--- src/rtl/cmd_issuer.sv ---
// Command FIFO feeding a controller: pops one command at a time, pulses syscall,
// then idles OP_WAIT or CAS_WAIT cycles before the next issue.
module cmd_issuer #(
  parameter int unsigned DEPTH    = 8,
  parameter int unsigned OP_WAIT  = 1,
  parameter int unsigned CAS_WAIT = 2
) (
  input  logic        clk,
  input  logic        rst,
  input  logic [11:0] in_cmd,
  input  logic        in_valid,
  output logic        in_ready,
  input  logic        flush,
  output logic [11:0] command,
  output logic        syscall,
  output logic [4:0]  count,
  output logic        empty,
  output logic        full
);

  localparam int unsigned AW   = (DEPTH > 1) ? $clog2(DEPTH) : 1;
  localparam int unsigned CW   = 5;
  localparam int unsigned WW   = 8;
  localparam int unsigned CMDW = 12;

  localparam logic [1:0] S_IDLE  = 2'd0;
  localparam logic [1:0] S_ISSUE = 2'd1;
  localparam logic [1:0] S_WAIT  = 2'd2;

  logic [CMDW-1:0] mem_q [DEPTH];
  logic [AW-1:0]   wr_ptr_q, wr_ptr_d, rd_ptr_q, rd_ptr_d;
  logic [CW-1:0]   count_q, count_d;
  logic            empty_q, empty_d, full_q, full_d, in_ready_q;
  logic [1:0]      state_q, state_d;
  logic [CMDW-1:0] cmd_q, cmd_d;
  logic [WW-1:0]   wcnt_q, wcnt_d, wload;
  logic            syscall_q, syscall_d;
  logic            push, pop;

  // A full FIFO refuses pushes even if the same edge pops.
  assign push = in_valid && !full_q && !flush;

  always_ff @(posedge clk) begin
    if (push) mem_q[wr_ptr_q] <= in_cmd;
  end

  // Issue sequencer; flush overrides whatever the state machine wanted.
  always_comb begin
    state_d = state_q;
    cmd_d   = cmd_q;
    wcnt_d  = wcnt_q;
    pop     = 1'b0;
    wload   = (cmd_q[11:9] == 3'b111) ? WW'(CAS_WAIT) : WW'(OP_WAIT);
    case (state_q)
      S_IDLE: begin
        if (!empty_q) begin
          state_d = S_ISSUE;
          cmd_d   = mem_q[rd_ptr_q];
          pop     = 1'b1;
        end
      end
      S_ISSUE: begin
        wcnt_d  = wload;
        state_d = (wload == '0) ? S_IDLE : S_WAIT;
      end
      S_WAIT: begin
        if (wcnt_q <= WW'(1)) begin
          wcnt_d  = '0;
          state_d = S_IDLE;
        end else begin
          wcnt_d = wcnt_q - WW'(1);
        end
      end
      default: state_d = S_IDLE;
    endcase
    if (flush) begin
      state_d = S_IDLE;
      cmd_d   = cmd_q;
      wcnt_d  = '0;
      pop     = 1'b0;
    end
    syscall_d = (state_d == S_ISSUE);
  end

  always_comb begin
    wr_ptr_d = push ? wr_ptr_q + AW'(1) : wr_ptr_q;
    rd_ptr_d = pop  ? rd_ptr_q + AW'(1) : rd_ptr_q;
    count_d  = count_q;
    if (push && !pop)      count_d = count_q + CW'(1);
    else if (!push && pop) count_d = count_q - CW'(1);
    if (flush) begin
      wr_ptr_d = '0;
      rd_ptr_d = '0;
      count_d  = '0;
    end
    empty_d = (count_d == '0);
    full_d  = (count_d == CW'(DEPTH));
  end

  always_ff @(posedge clk or posedge rst) begin
    if (rst) begin
      state_q    <= S_IDLE;
      cmd_q      <= '0;
      wcnt_q     <= '0;
      syscall_q  <= 1'b0;
      wr_ptr_q   <= '0;
      rd_ptr_q   <= '0;
      count_q    <= '0;
      empty_q    <= 1'b1;
      full_q     <= 1'b0;
      in_ready_q <= 1'b1;
    end else begin
      state_q    <= state_d;
      cmd_q      <= cmd_d;
      wcnt_q     <= wcnt_d;
      syscall_q  <= syscall_d;
      wr_ptr_q   <= wr_ptr_d;
      rd_ptr_q   <= rd_ptr_d;
      count_q    <= count_d;
      empty_q    <= empty_d;
      full_q     <= full_d;
      in_ready_q <= !full_d;
    end
  end

  assign in_ready = in_ready_q;
  assign command  = cmd_q;
  assign syscall  = syscall_q;
  assign count    = count_q;
  assign empty    = empty_q;
  assign full     = full_q;

endmodule

--- config.mk ---
export PLATFORM = ihp-sg13g2
export DESIGN_NAME = cmd_issuer
export DESIGN_NICKNAME = d
export VERILOG_FILES = /design/src/rtl/cmd_issuer.sv
export SDC_FILE = /design/constraint.sdc
export NUM_CORES = 1
export LEC_CHECK = 0
export BUFFER_PORTS_ARGS = -buffer_cell sg13g2_buf_2
export CAP_MARGIN = 20
export CORE_MARGIN = 24
export CORE_UTILIZATION = 64
export DETAILED_ROUTE_END_ITERATION = 7
export GPL_TIMING_DRIVEN = 1
export PLACE_DENSITY = 0.89
export SYNTH_ARGS = -nofsm -noshare
export SYNTH_HDL_FRONTEND = slang
export SYNTH_SLANG_ARGS = --single-unit
--- constraint.sdc ---
create_clock -name clk -period 4.2 [get_ports clk]
set_input_delay 1.26 -clock clk [delete_from_list [all_inputs] [get_ports clk]]
set_output_delay 1.26 -clock clk [all_outputs]
set_load 0.005 [all_outputs]
--- ihp-sg13g2_excerpts/config.mk ---
# From ihp-sg13g2/config.mk (excerpt)
# A value set with ?= is a default, which the design's own settings replace.
export DONT_USE_CELLS += \
sg13g2_lgcp_1 \
sg13g2_sighold \
sg13g2_slgcp_1 \
sg13g2_dfrbp_2
export CORE_MARGIN ?= 17.5
export PLACE_DENSITY ?= 0.65
export MIN_ROUTING_LAYER    ?= Metal2
export MAX_ROUTING_LAYER    ?= Metal5
--- ihp-sg13g2_excerpts/tech.lef ---
# From ihp-sg13g2/lef/sg13g2_tech.lef (excerpt)
LAYER Metal1
  TYPE ROUTING ;
  DIRECTION HORIZONTAL ;
  PITCH 0.42 ;
  WIDTH 0.16 ;
END Metal1
LAYER Metal2
  TYPE ROUTING ;
  DIRECTION VERTICAL ;
  PITCH 0.48 ;
  WIDTH 0.20 ;
END Metal2
LAYER Metal3
  TYPE ROUTING ;
  DIRECTION HORIZONTAL ;
  PITCH 0.42 ;
  WIDTH 0.20 ;
END Metal3
LAYER Metal4
  TYPE ROUTING ;
  DIRECTION VERTICAL ;
  PITCH 0.48 ;
  WIDTH 0.20 ;
END Metal4
LAYER Metal5
  TYPE ROUTING ;
  DIRECTION HORIZONTAL ;
  PITCH 0.42 ;
  WIDTH 0.20 ;
END Metal5
# From ihp-sg13g2/lef/sg13g2_stdcell.lef (excerpt)
SITE CoreSite
  CLASS CORE ;
  SIZE 0.48 BY 3.78 ;
END CoreSite
--- ihp-sg13g2_excerpts/setRC.tcl ---
# From ihp-sg13g2/setRC.tcl (excerpt)
# Resistance in kohm and capacitance in pF, per um of wire. Final timing uses extracted values instead.
set_layer_rc -layer Metal2 -resistance 2.53519E-03 -capacitance 1.69121E-04
set_layer_rc -layer Metal3 -resistance 1.54329E-03 -capacitance 1.82832E-04
set_layer_rc -layer Metal4 -resistance 6.31424E-04 -capacitance 1.66454E-04
set_layer_rc -layer Metal5 -resistance 6.84051E-04 -capacitance 8.57431E-05
set_wire_rc -signal -resistance 2.07259E-03 -capacitance 1.73072E-04
set_wire_rc -clock -resistance 2.48603E-03 -capacitance 1.44812E-04
--- ihp-sg13g2_excerpts/cells.lib ---
/* An excerpt, not the whole library; the values are those that the flow read. It holds, for a
   selection of cell families, the type with the most instances after synthesis of the first run.
   Some cells of the worst setup path after layout of the first run are included. Delay tables are
   given for some arcs of that path. Of an arc's conditions, only those that set its delay on the
   path are kept. Further tables are examples, with their first few index points only. Everything
   else is left out. */
/* ihp-sg13g2/lib/sg13g2_stdcell_typ_1p20V_25C.lib */
library (sg13g2_stdcell_typ_1p20V_25C) {
  delay_model : table_lookup;
  capacitive_load_unit (1,pf);
  leakage_power_unit : "1pW";
  time_unit : "1ns";
  voltage_unit : "1V";
  nom_temperature : 25;
  nom_voltage : 1.2;
  operating_conditions (sg13g2_stdcell_typ_1p20V_25C) {
    process : 1;
    temperature : 25;
    voltage : 1.2;
  }
  lu_table_template (TIMING_DELAY_7x7ds1) {
    variable_1 : input_net_transition;
    variable_2 : total_output_net_capacitance;
  }
  power_lut_template (passive_POWER_7x1ds1) {
    variable_1 : input_transition_time;
  }
  cell (sg13g2_a21oi_1) {
    area : 9.072;
    cell_leakage_power : 114.477;
    pin (Y) {
      direction : "output";
      function : "!((A1*A2)+B1)";
    }
    pin (A1) {
      direction : "input";
      capacitance : 0.00301392;
      rise_capacitance : 0.00298592;
      fall_capacitance : 0.00304192;
    }
    pin (A2) {
      direction : "input";
      capacitance : 0.00304949;
      rise_capacitance : 0.00309582;
      fall_capacitance : 0.00300316;
    }
    pin (B1) {
      direction : "input";
      capacitance : 0.00287829;
      rise_capacitance : 0.0029488;
      fall_capacitance : 0.00280779;
    }
  }
  cell (sg13g2_dfrbpq_1) {
    area : 48.9888;
    cell_leakage_power : 510.516;
    pin (Q) {
      direction : "output";
      function : "IQ";
    }
    pin (CLK) {
      direction : "input";
      capacitance : 0.00276968;
      rise_capacitance : 0.00296935;
      fall_capacitance : 0.00253673;
      internal_power () {
        rise_power (passive_POWER_7x1ds1) {
          index_1 ("0.0186, 0.0966");
          values ( \
            "0.0110468, 0.0106605" \
          );
        }
      }
    }
    pin (D) {
      direction : "input";
      capacitance : 0.00141962;
      rise_capacitance : 0.00140953;
      fall_capacitance : 0.00142972;
    }
    pin (RESET_B) {
      direction : "input";
      capacitance : 0.00508666;
      rise_capacitance : 0.00509659;
      fall_capacitance : 0.00507838;
    }
    ff (IQ,IQN) {
      clear : "RESET_B'";
      clocked_on : "CLK";
      next_state : "D";
    }
  }
  cell (sg13g2_mux2_1) {
    area : 18.144;
    cell_leakage_power : 246.339;
    pin (X) {
      direction : "output";
      function : "(!S*A0)+(S*A1)";
      timing () {
        related_pin : "S";
        timing_sense : negative_unate;
        timing_type : combinational;
        when : "(A0 * !A1)";
        cell_fall (TIMING_DELAY_7x7ds1) {
          index_1 ("0.0186, 0.0966, 0.174, 0.3294, 0.6408, 1.263, 2.5074");
          index_2 ("0.001, 0.0234, 0.039, 0.0648, 0.108, 0.18, 0.3");
          values ( \
            "0.138607, 0.204684, 0.240811, 0.299048, 0.395457, 0.555442, 0.821987", \
            "0.171992, 0.237997, 0.274246, 0.332492, 0.428918, 0.58914, 0.855724", \
            "0.193266, 0.259153, 0.295551, 0.353757, 0.450214, 0.610351, 0.876965", \
            "0.223782, 0.289763, 0.326061, 0.384371, 0.480781, 0.640974, 0.90745", \
            "0.268417, 0.334422, 0.370815, 0.429111, 0.525507, 0.685743, 0.952196", \
            "0.330238, 0.396961, 0.433315, 0.491585, 0.588106, 0.748273, 1.01484", \
            "0.412935, 0.481315, 0.517845, 0.576458, 0.672935, 0.833431, 1.0999" \
          );
        }
      }
    }
    pin (A0) {
      direction : "input";
      capacitance : 0.00278055;
      rise_capacitance : 0.00282301;
      fall_capacitance : 0.00273808;
    }
    pin (A1) {
      direction : "input";
      capacitance : 0.00288461;
      rise_capacitance : 0.0029269;
      fall_capacitance : 0.00284232;
    }
    pin (S) {
      direction : "input";
      capacitance : 0.00505031;
      rise_capacitance : 0.00509659;
      fall_capacitance : 0.00500403;
    }
  }
  cell (sg13g2_nand2b_2) {
    area : 14.5152;
    pin (Y) {
      direction : "output";
      function : "!(!A_N*B)";
      timing () {
        related_pin : "B";
        timing_sense : negative_unate;
        timing_type : combinational;
        cell_fall (TIMING_DELAY_7x7ds1) {
          index_1 ("0.0186, 0.0966, 0.174, 0.3294, 0.6408, 1.263, 2.5074");
          index_2 ("0.001, 0.0468, 0.078, 0.1296, 0.216, 0.36, 0.6");
          values ( \
            "0.0274965, 0.129096, 0.195818, 0.305778, 0.489816, 0.795967, 1.30659", \
            "0.0485484, 0.170376, 0.237851, 0.348011, 0.532262, 0.838785, 1.34963", \
            "0.0602434, 0.206255, 0.277839, 0.389677, 0.573805, 0.880281, 1.39175", \
            "0.0761152, 0.262702, 0.346226, 0.467526, 0.655995, 0.963397, 1.47363", \
            "0.099079, 0.347005, 0.453088, 0.598841, 0.810331, 1.13004, 1.64208", \
            "0.131598, 0.468002, 0.607383, 0.796731, 1.05601, 1.42521, 1.97253", \
            "0.178514, 0.631787, 0.824381, 1.07649, 1.41881, 1.88333, 2.53376" \
          );
        }
      }
    }
    pin (A_N) {
      direction : "input";
      capacitance : 0.00219968;
      rise_capacitance : 0.00223209;
      fall_capacitance : 0.00216728;
    }
    pin (B) {
      direction : "input";
      capacitance : 0.00561566;
      rise_capacitance : 0.00570838;
      fall_capacitance : 0.00552294;
    }
  }
}
; Word-level counts from Yosys, hierarchy flattened
; Memories as Yosys holds them, arrays and structs flattened. A register that Yosys moved wholly into a read port is not among the register bits.
; Index checks and enable logic that the tools add are counted.
[word_totals]
ff_bits = 25
mem_bits_rw = 96
in_bits = 16
out_inout_bits = 21
wordCells = 60
memories = 1
[op_classes]
addsub = 5
n_lt_le_gt_ge = 1
n_eq_ne = 5
mux = 21
n_bitwise = 2
reduce_logical = 16
[mem_list]
columns = memory, words, width, read_ports, rd_ports_with_merged_regs, wr, line
row1 = mem_q, 8, 12, 1, 1, 1, 30  ; logic [CMDW-1:0] mem_q [DEPTH];
[ops]
columns = operator, n
row1 = two-way mux 8 bit, 2
row2 = case mux 8 bit (2 select lines), 1
row3 = two-way mux 5 bit, 3
row4 = two-way mux 3 bit, 4
row5 = two-way mux 2 bit, 5
row6 = <= comparator 8 x 1 -> 1 bit (second input constant), 1
row7 = logical NOT 8 bit, 1
row8 = subtractor 8 x 1 -> 8 bit (second input constant), 1
row9 = adder 3 x 1 -> 3 bit (second input constant), 2
row10 = case mux 2 bit (3 select lines), 1
row11 = adder 5 x 1 -> 5 bit (second input constant), 1
row12 = equality test 5 x 4 -> 1 bit (second input constant), 1
row13 = logical NOT 1 bit, 5
row14 = logical NOT 5 bit, 1
row15 = two-way mux 1 bit, 5
row16 = subtractor 5 x 1 -> 5 bit (second input constant), 1
row17 = equality test 2 x 1 -> 1 bit (second input constant), 2
row18 = logical AND 1 bit, 4
row19 = nonzero test 2 bit, 2
row20 = equality test 3 bit (second input constant), 1
row21 = AND reduction 3 bit, 1
row22 = nonzero test 3 bit, 1
row23 = equality test 2 bit (second input constant), 1
row24 = logical NOT 2 bit, 1
row25 = inverter 1 bit, 2

; Depth between registers and ports, before layout
; Gate-level depths: netlist of the first run.
[depth]
ltp_word = 10
mapped_depth = 7
depth_no_buf = 5

; Worst setup path after synthesis of the first run
; Ideal clock, no wire load.
[synth_timing]
kind = input to register
from = input port in_valid
to = memory mem_q[3][10]
setup_time_ns = 0.122
arrival_time_ns = 2.097
required_ns = 4.078
setup_slack_ns = 1.981
path_stages = 6
path_buffers = 2
path_cell_list = nor2b_2 > buf_8 > nand3_1 > nor3_2 > buf_8 > mux2_1
[synth_via]
elab_chain_len = 4
[synth_lines]
columns = item, line
row1 = start: declaration, 11  ; input logic in_valid,
row2 = logical AND 1 bit (2 in series), 41  ; assign push = in_valid && !full_q && !flush;
row3 = two-way mux 1 bit, 44  ; if (push) mem_q[wr_ptr_q] <= in_cmd;
row4 = two-way mux 1 bit (not written as such), 44
row5 = end: declaration, 30
; No other way between the ends.

; Worst setup path in the final report of the first run
[layout_timing]
from = input port in_valid
to = memory mem_q[6][0]
; The elaborated chain is that of the path after synthesis.

; Use of the excerpt's cells after synthesis of the first run
[synth_cell_usage]
columns = cell, n, total_area_um2
row1 = dfrbpq_1, 132, 6466.5
row2 = mux2_1, 95, 1723.7
row3 = a21oi_1, 33, 299.4
row4 = nand2b_2, 1, 14.5
row5 = other types (32), 215, 2775.9
row6 = total, 476, 11280.0

; Cell delays on the worst setup path of the routed design of the first run
; Extracted parasitics: loads include the wires, and delays are computed at the effective capacitance, not at the whole load.
[layout_path_start]
kind = input to register
input_arrival_ns = 1.2600
[layout_arcs]
columns = cell, arc, edge_in_out, input_wire_delay_ns, input_slew_ns, output_load_pF, arc_delay_ns
row1 = buf_2, A->X, rise->rise, 0.0001, 0.0002, 0.0086, 0.0588
row2 = nor2b_2, B_N->Y, rise->rise, 0.0001, 0.0279, 0.0320, 0.1745
row3 = nand2b_2, B->Y, rise->fall, 0.0006, 0.1477, 0.0232, 0.1227
row4 = nor3_1, B->Y, fall->rise, 0.0004, 0.0991, 0.0544, 0.5708
row5 = buf_1, A->X, rise->rise, 0.0015, 0.6923, 0.0414, 0.3039
row6 = mux2_1, S->X, rise->fall, 0.0001, 0.1766, 0.0064, 0.2096
[layout_path_end]
arrival_time_ns = 2.7030
required_ns = 4.5080
setup_slack_ns = 1.8050

==> out/summary.txt, run 1 <==
Buf+Inv Stages, Crit Path: 2
Largest net degree at the start of global routing: 17
Outcome: complete, but fails checks
Worst min path class: flip-flop to flip-flop
Die footprint: 32700 um2
1st-iter DRT viols: 202
Final setup vio count: 0
Skew final: 0.00990 ns
CP delay by family, top: simple AND/OR/NAND/NOR gates
CP Launch Type: input port
Hpwl dp: 13100 um
Post-CTS Resized: 0
Fillers: 620
# diodes: 0
Syn Std Cell Area: 11300 um2
Avg WL per Cell: 29.0 um
Pwr dens: 287 nW/um2
# DRC: 0
Placed instance count: 598
Initial antenna violation count: 0
Critical path class: input port to flip-flop
Syn Inst Count: 476
First-pass GRT wire length: 29800 um
I/O pin total: 37
GRT Total Usage: 0.0782
Multi-input logic area: 4340 um2
Final hold vios: 0
Post-Route WL: 18900 um
Actual slew at the worst max-slew pin: 0.692 ns
Sequential cell area fraction in the yosys report: 0.573
Quantity of hold-fixing buffers added after cts: 0
Synthesis-stage register bit count: 132
Non-filler instance count after layout: 651
Clock transition at the registers of the reported paths: 0.04 ns
P&R area growth vs syn: 15.3%
CTS Buf Count: 49
Worst EP arrival: 2.70 ns
Post-CTS setup buffer count: 0
Crit Path Max Fanout: 7
Library cells used by synthesis: 36
Synth warn: 1
Worst-Skew Late Latency: 0.43 ns
Worst path required time: 4.51 ns
GP Congestion: 0.508
Vias: 4117
Slowest stage delay, CP: 0.57 ns
Reg area: 6470 um2
Vias per cell: 6.32
H-Tree Depth: 5
Drt first pass iters: 4
VDD IR max: 2.99 mV
Max Root-Sink Buffers: 3
N_taps: 0
Pleak: 344 nW
Core area: 17000 um2
RSZ-0062 raised after global routing: false
CTS tree: built
GRT overflow: 0
Via count of the first global-routing pass: 4330
CTS Sinks: 132
Relative slew slack: 0.724
Final ANT Viol Nets: 0
Sum Neg Setup Slack: 0 ns
Min Tclk post-route: 2.39 ns
Row cnt: 34
Crit. End Element: flip-flop
Fraction of layout cells with a size suffix above 1: 0.151
Max-Cap Viols: 0
NumNets Final: 665
Failing checks: fanout limit
Die width: 181 um
Fmax achieved: 418 MHz
Pins Over Slew Limit: 0
Mapped Avg Cell Area: 23.7 um2
Initial core utilization: 0.663
Period utilization: 0.570
# port buffers: 36
Max-fanout violation count: 1
CP cell instances: buf_2 -> nor2b_2 -> nand2b_2 -> nor3_1 -> buf_1 -> mux2_1
CP max-delay cell: nor3_1
Die Ht: 181 um
Clock root buffer: buf_4
==> worst min-delay path, delay by kind of cell (launching register included) <==
family	cells	cell delay, ns
flops	1	0.18
buf+inv	1	0.04
simple gates	1	0.04
==> cells in the final DEF (no fill, tap or decap), drive strengths merged <==
cell type and instances:
dfrbpq 132, buf 115, mux2 97, tiehi 96, a21oi 33, nor2 31, mux4 24, inv 19
nor2b 15, nor3 11, nand2 10, o21ai 10, nand3 8, nand2b 8, nor4 8, xor2 6
a21o 5, xnor2 5, or2 4, a22oi 4, or4 2, nand3b 2, a221oi 2, or3 2
and2 1, and3 1
==> power breakdown <==
group          total [W]  internal, W  switching (W)
Clock           0.000934     0.000568       0.000366
Sequential       0.00217      0.00205       0.000116
Combinational   0.000634     0.000337       0.000297
Total            0.00373      0.00296       0.000778
==> state kept, by name (all words and copies together) (netlist names), 2 cells and up <==
signal    count
command      12
count         5
mem_q        96
rd_ptr_q      3
state_q       2
wcnt_q        8
wr_ptr_q      3
==> layer usage <==
| layer | wire, um | track usage | part of all wire | vias up |
|---|---|---|---|---|
| Metal1 | - | - | - | 2074 |
| Metal2 | 10400 | 0.206 | 0.55 | 1944 |
| Metal3 | 7980 | 0.117 | 0.42 | 99 |
| Metal4 | 501 | 0 | 0.027 | 0 |
| Metal5 | 0 | 0 | 0 | - |
==> synth_stat cells, drive strengths merged <==
| cell | instances | area [um2] |
|---|---|---|
| a21oi | 33 | 299 |
| or2 | 4 | 36.3 |
| a21o | 5 | 63.5 |
| o21ai | 10 | 90.7 |
| nor3 | 11 | 122 |
| tiehi | 1 | 7.26 |
| nor2b | 15 | 143 |
| dfrbpq | 132 | 6470 |
| xor2 | 6 | 87.1 |
| inv | 15 | 81.6 |
| nand2 | 10 | 72.6 |
| nor4 | 8 | 120 |
| buf | 39 | 385 |
| nor2 | 31 | 229 |
| nand3 | 8 | 72.6 |
| or3 | 2 | 27.2 |
| mux4 | 24 | 914 |
| a221oi | 2 | 29.0 |
| a22oi | 4 | 43.4 |
| mux2 | 97 | 1760 |
| and2 | 1 | 9.07 |
| or4 | 2 | 29.0 |
| and3 | 1 | 12.7 |
| xnor2 | 5 | 72.6 |
| nand2b | 8 | 78.0 |
| nand3b | 2 | 25.4 |
==> stage by stage <==
| stage | util | setup slack [ns] | total power [W] | hold WS (ns) | instance area [um2] |
|---|---|---|---|---|---|
| after CTS | 0.764 | 1.83 | 0.00374 | 0.287 | 13000 |
| final | 0.764 | 1.81 | 0.00373 | 0.286 | 13000 |
| after global routing | 0.764 | 1.73 | 0.00388 | 0.311 | 13000 |
| after floorplan | - | 1.98 | 0.00265 | 0.258 | 12000 |
| after detailed placement | 0.712 | 1.40 | 0.00281 | 0.274 | 12100 |
| after global placement | 0.712 | 1.44 | 0.00277 | 0.276 | 12100 |
==> final timing paths <==
path                                          from                    end  slack, ns  depth (start not counted)
min reg2reg                  wcnt_q[7]$_DFFE_PP0P_  wcnt_q[7]$_DFFE_PP0P_       0.29                          2
max                                       in_valid  mem_q[6][0]$_DFFE_PP_       1.81                          6
min in group asynchronous                      rst  wcnt_q[3]$_DFFE_PP0P_       1.13                          2
max in group asynchronous                      rst     count[2]$_DFF_PP0_       2.46                          4
max reg2reg                wr_ptr_q[2]$_DFFE_PP0P_  mem_q[6][0]$_DFFE_PP_       2.53                          4
min                          wcnt_q[7]$_DFFE_PP0P_  wcnt_q[7]$_DFFE_PP0P_       0.29                          2
==> logic make-up after synthesis <==
kind of cell           share of synthesized area
AND/OR/NAND/NOR                           0.0865
multiplexers                               0.237
AO/OA/AOI/OAI                             0.0466
flip-flops                                 0.573
XOR/XNOR                                  0.0142
buffers and inverters                     0.0413
other                                   0.000643
==> cell type report <==
class / count / share of cell area
sequential: 132 / 0.497
clock buffer: 49 / 0.0658
tie: 96 / 0.0536
timing repair buffer: 66 / 0.0418
inverter: 15 / 0.00628
multi-input combinational: 289 / 0.334
clock inverter: 4 / 0.00167
Note: power is estimated with default switching activity, not from simulation.
==> run 2: changes to the inputs <==
--- a/config.mk
+++ b/config.mk
@@ -8,10 +8,10 @@
 export BUFFER_PORTS_ARGS = -buffer_cell sg13g2_buf_2
 export CAP_MARGIN = 20
 export CORE_MARGIN = 24
-export CORE_UTILIZATION = 64
+export CORE_UTILIZATION = 60
 export DETAILED_ROUTE_END_ITERATION = 7
 export GPL_TIMING_DRIVEN = 1
-export PLACE_DENSITY = 0.89
+export PLACE_DENSITY = 0.84
 export SYNTH_ARGS = -nofsm -noshare
 export SYNTH_HDL_FRONTEND = slang
 export SYNTH_SLANG_ARGS = --single-unit
==> constraint.sdc (replaced) <==
create_clock -name clk -period 2.3 [get_ports clk]
set_input_delay 0.69 -clock clk [delete_from_list [all_inputs] [get_ports clk]]
set_output_delay 0.69 -clock clk [all_outputs]
set_load 0.005 [all_outputs]
==> out/summary.txt, run 2 (synthesized netlist as in run 1, its figures left out) <==
Buf+Inv Stages, Crit Path: 1
Reg area: 6470 um2
Worst EP arrival: 0.81 ns
CTS tree: built
Post-CTS Resized: 0
Multi-input logic area: 4340 um2
Fraction of layout cells with a size suffix above 1: 0.155
CTS Buf Count: 49
P&R area growth vs syn: 16.0%
Max Root-Sink Buffers: 3
Quantity of hold-fixing buffers added after cts: 0
Vias: 4084
Die Ht: 185 um
Avg WL per Cell: 28.2 um
Row cnt: 35
CTS Sinks: 132
I/O pin total: 37
Final setup vio count: 0
CP cell instances: buf_2
R2R setup slack: 0.80 ns
First-pass GRT wire length: 29400 um
Worst path required time: 1.61 ns
CP Launch Type: flip-flop
Post-CTS setup buffer count: 0
1st-iter DRT viols: 216
Die width: 185 um
GRT Total Usage: 0.0759
Min Tclk post-route: 1.50 ns
Drt first pass iters: 4
Final instance area: 13100 um2
RSZ-0062 raised after global routing: false
Placed cell areas: 12200 um2
Max-fanout violation count: 1
N_taps: 0
Biggest register: mem_q
Sum Neg Setup Slack: 0 ns
Outcome: complete, but fails checks
H-Tree Depth: 5
NumNets Final: 674
GP Congestion: 0.515
Initial core utilization: 0.623
Worst min path class: flip-flop to flip-flop
Relative slew slack: 0.837
Placed instance count: 607
VDD IR max: 5.62 mV
Final hold vios: 0
# diodes: 0
Fillers: 722
Largest register FFs: 96
Actual slew at the worst max-slew pin: 0.410 ns
Fmax achieved: 666 MHz
Crit. End Element: primary output
Overall Power: 0.00679 W
Die footprint: 34300 um2
Pleak: 403 nW
Worst-Skew Late Latency: 0.43 ns
CP max-delay cell: dfrbpq_1
Crit Path Max Fanout: 3
GRT overflow: 0
CP delay by family, top: flip-flops
Skew final: 0.0115 ns
Max-Cap Viols: 0
# DRC: 0
Period utilization: 0.653
Hpwl dp: 13300 um
Pwr dens: 519 nW/um2
Most common cell after layout, fill and taps aside: dfrbpq_1
Clock transition at the registers of the reported paths: 0.03 ns
Failing checks: fanout limit
Initial antenna violation count: 0
Final ANT Viol Nets: 0
Commonest non-fill, non-tap cells in the layout: 132 x dfrbpq_1, 96 x tiehi, 95 x mux2_1
Slowest stage delay, CP: 0.26 ns
Clock root buffer: buf_4
Core area: 18100 um2
Via count of the first global-routing pass: 4330
Pins Over Slew Limit: 0
Critical path class: flip-flop to primary output
Non-filler instance count after layout: 660
Post-Route WL: 18600 um
Largest net degree at the start of global routing: 17
# port buffers: 36
Vias per cell: 6.19
-- run 2: changes by cell type in the layout (fill, tap and decap cells not counted) --
cell / previous run / this run
buf_2: 36 / 40
buf_1: 30 / 35
-- run 2: path summary, 6_finish.rpt --
path                                    startpoint                     end  cells past startpoint
setup / recovery           command[11]$_DFFE_PP0P_             command[11]                      1
hold / removal               wcnt_q[7]$_DFFE_PP0P_   wcnt_q[7]$_DFFE_PP0P_                      2
setup reg to reg           rd_ptr_q[2]$_DFFE_PP0P_  command[5]$_DFFE_PP0P_                      5
hold reg to reg              wcnt_q[7]$_DFFE_PP0P_   wcnt_q[7]$_DFFE_PP0P_                      2
max in group asynchronous                      rst  command[0]$_DFFE_PP0P_                      4
min in group asynchronous                      rst    state_q[0]$_DFF_PP0_                      2
-- run 2: area by class of cell --
cell class	count	area share
Sequential cell	132	0.494
Multi-Input combinational cell	289	0.332
Clock buffer	49	0.0655
Tie cell	96	0.0533
Timing Repair Buffer	75	0.0472
Inverter	15	0.00624
Clock inverter	4	0.00166
-- run 2: routing by layer --
metal	vias up	GRT usage	routed length, um
Metal5	-	0	0
Metal4	0	0.00158	391
Metal3	85	0.114	7980
Metal2	1913	0.197	10200
Metal1	2086	-	-
-- run 2: worst register-to-register path, stage by stage (launching register included) --
cell and delay, ns:
dfrbpq_1 0.35, buf_1 0.39, mux4_1 0.32, nor2b_1 0.09
a21oi_1 0.14, a21oi_1 0.09
-- run 2: metrics by stage --
| step | worst slack, ns | hold slack [ns] | utilization |
|---|---|---|---|
| after floorplan | 0.651 | 0.258 | - |
| after global placement | 0.446 | 0.277 | 0.674 |
| after detailed placement | 0.404 | 0.285 | 0.674 |
| after CTS | 0.787 | 0.298 | 0.723 |
| after global routing | 0.706 | 0.322 | 0.723 |
| final | 0.798 | 0.296 | 0.723 |
-- run 2: power by group --
| group | switching (W) | total (W) | internal, W |
|---|---|---|---|
| sequential | 0.000223 | 0.00397 | 0.00375 |
| clock | 0.000653 | 0.00169 | 0.00104 |
| combinational | 0.000514 | 0.00113 | 0.000618 |
==> run 3: changes to the inputs <==
--- a/config.mk
+++ b/config.mk
@@ -5,13 +5,14 @@
 export SDC_FILE = /design/constraint.sdc
 export NUM_CORES = 1
 export LEC_CHECK = 0
+export ABC_AREA = 1
 export BUFFER_PORTS_ARGS = -buffer_cell sg13g2_buf_2
 export CAP_MARGIN = 20
 export CORE_MARGIN = 24
-export CORE_UTILIZATION = 60
+export CORE_UTILIZATION = 54
 export DETAILED_ROUTE_END_ITERATION = 7
 export GPL_TIMING_DRIVEN = 1
-export PLACE_DENSITY = 0.84
+export PLACE_DENSITY = 0.8
 export SYNTH_ARGS = -nofsm -noshare
 export SYNTH_HDL_FRONTEND = slang
 export SYNTH_SLANG_ARGS = --single-unit
==> constraint.sdc (replaced) <==
create_clock -name clk -period 1.3 [get_ports clk]
set_input_delay 0.39 -clock clk [delete_from_list [all_inputs] [get_ports clk]]
set_output_delay 0.39 -clock clk [all_outputs]
set_load 0.005 [all_outputs]
==> out/summary.txt, run 3 <==
Clock root buffer: buf_8
Failing checks: fanout limit
I/O pin total: 37
Vias: 5466
Commonest non-fill, non-tap cells in the layout: 132 x dfrbpq_1, 131 x o21ai_1, 123 x nand2_1
Library cells used by synthesis: 27
Synthesis-stage register bit count: 132
Max Root-Sink Buffers: 3
CTS Sinks: 132
Pins Over Slew Limit: 0
Min Tclk post-route: 1.14 ns
Core area: 21000 um2
Final hold vios: 0
Final instance area: 14700 um2
Syn Std Cell Area: 11600 um2
Avg WL per Cell: 23.3 um
Yosys top cell area share: 0.560
Drt first pass iters: 4
Row cnt: 38
Placed instance count: 908
VDD IR max: 24.2 mV
Top post-synthesis cells by count: 132 x dfrbpq_1, 131 x o21ai_1, 124 x nand2_1
CTS tree: built
Max-fanout violation count: 1
Vias per cell: 5.68
Syn Inst Count: 728
Overall Power: 0.0145 W
Largest net degree at the start of global routing: 17
# port buffers: 36
Crit. End Element: flip-flop
Min Hold Slack: 0.276 ns
CP dominant cell by count: nand3_1
Non-filler instance count after layout: 962
Hpwl dp: 16000 um
Final ANT Viol Nets: 0
GRT Total Usage: 0.0842
Sequential cell area fraction in the yosys report: 0.560
Initial antenna violation count: 0
Fraction of layout cells with a size suffix above 1: 0.151
Synth area leaders: dfrbpq_1 56%, o21ai_1 10%, nand2_1 7.8%
P&R area growth vs syn: 27.0%
Post-synth top area cell: dfrbpq_1
Pleak: 494 nW
Biggest register: mem_q
Critical path class: flip-flop to flip-flop
Relative slew slack: 0.907
Most used flip-flop cell after synthesis: dfrbpq_1
CP delay by family, top: simple AND/OR/NAND/NOR gates
RSZ-0062 raised after global routing: false
GP Congestion: 0.514
Crit Path Max Fanout: 5
CP max-delay cell: dfrbpq_1
Via count of the first global-routing pass: 5541
Slowest stage delay, CP: 0.20 ns
Clock transition at the registers of the reported paths: 0.02 ns
CTS Buf Count: 49
Pwr dens: 989 nW/um2
Max-Cap Viols: 0
DR WL Metal3: 10200 um
Worst EP arrival: 1.38 ns
Actual slew at the worst max-slew pin: 0.232 ns
GRT overflow: 0
Synth warn: 1
Buf+Inv Stages, Crit Path: 1
Die Ht: 194 um
H-Tree Depth: 5
Die width: 194 um
First-pass GRT wire length: 36200 um
Worst path required time: 1.54 ns
Fmax achieved: 874 MHz
N_taps: 0
Worst-Skew Late Latency: 0.37 ns
WL Metal2: 11500 um
# DRC: 0
Quantity of hold-fixing buffers added after cts: 0
Post-Route WL: 22500 um
Final setup vio count: 0
Initial core utilization: 0.551
CP cell instances: nor2_2 -> nand2_2 -> nor2_2 -> nand3_1 -> buf_1 -> nand2_1 -> nand2_1 -> nand3_1 -> nand3_1
Most common cell in the netlist: dfrbpq_1
Most common cell after layout, fill and taps aside: dfrbpq_1
Sum Neg Setup Slack: 0 ns
Die footprint: 37700 um2
Mapped Avg Cell Area: 15.9 um2
NumNets Final: 976
Metal4 Routed Length: 733 um
CP Launch Type: flip-flop
1st-iter DRT viols: 331
Placed cell areas: 13100 um2
Period utilization: 0.881
Largest register FFs: 96
Outcome: complete, but fails checks
# diodes: 0
Skew final: 0.00731 ns
Worst min path class: flip-flop to flip-flop
run 3: area by class of cell:
type	instances	area [um2]
clock buffers	49	1500
clock inverters	4	21.8
fillers	987	6290
inverters	79	430
multi-input cells	473	4220
flip-flops and latches	132	6470
tie cells	96	697
repair buffers	129	1340
run 3: cell families after synthesis:
group | count (synthesis) | share of synthesized area
AOI/OAI and AO/OA | 185 | 0.152
xor gates and xnor gates | 3 | 0.00377
buffers and inverters | 122 | 0.0748
DFF | 132 | 0.560
muxes | 3 | 0.00471
other | 1 | 0.000628
and+or+nand+nor | 282 | 0.204
run 3: metal layers:
| layer | GRT usage | part of all wire | up-vias |
|---|---|---|---|
| Metal2 | 0.210 | 0.51 | 2477 |
| Metal4 | 0.000840 | 0.033 | 0 |
| Metal1 | - | - | 2865 |
| Metal3 | 0.134 | 0.45 | 124 |
| Metal5 | 0 | 0 | - |
run 3: worst register-to-register path: cells and delay by family (launching register included):
kind	cells	stage delay, ns
flip-flops	1	0.20
AND/OR/NAND/NOR	8	0.72
buffers and inverters	1	0.10
run 3: path summary, 6_finish.rpt:
| path | from | end | slack (ns) | depth (start not counted) |
|---|---|---|---|---|
| max in group asynchronous | rst | count[2]$_DFF_PP0_ | 0.71 | 4 |
| max | state_q[0]$_DFF_PP0_ | empty$_DFF_PP1_ | 0.16 | 9 |
| min reg2reg | wcnt_q[7]$_DFFE_PP0P_ | wcnt_q[7]$_DFFE_PP0P_ | 0.28 | 1 |
| max reg2reg | state_q[0]$_DFF_PP0_ | empty$_DFF_PP1_ | 0.16 | 9 |
| min in group asynchronous | rst | command[11]$_DFFE_PP0P_ | 0.34 | 3 |
| min | wcnt_q[7]$_DFFE_PP0P_ | wcnt_q[7]$_DFFE_PP0P_ | 0.28 | 1 |
run 3: power breakdown:
part / internal (W) / switching [W]
clock: 0.00365 / 0.00150
sequential: 0.00668 / 0.000334
combinational: 0.000989 / 0.00137
total: 0.0113 / 0.00320
run 3: timing repair:
item,CTS,global route
resized for setup,0,1
endpoints found under the hold margin,0,0
setup endpoints to repair,0,3
setup buffers,0,1
run 3: per-stage QoR:
stage                     worst slack (ns)  utilization
after floorplan                     0.0440            -
after global placement             -0.0441        0.627
after detailed placement           -0.0903        0.627
after CTS                            0.135        0.700
after global routing                0.0188        0.700
final                                0.155        0.700
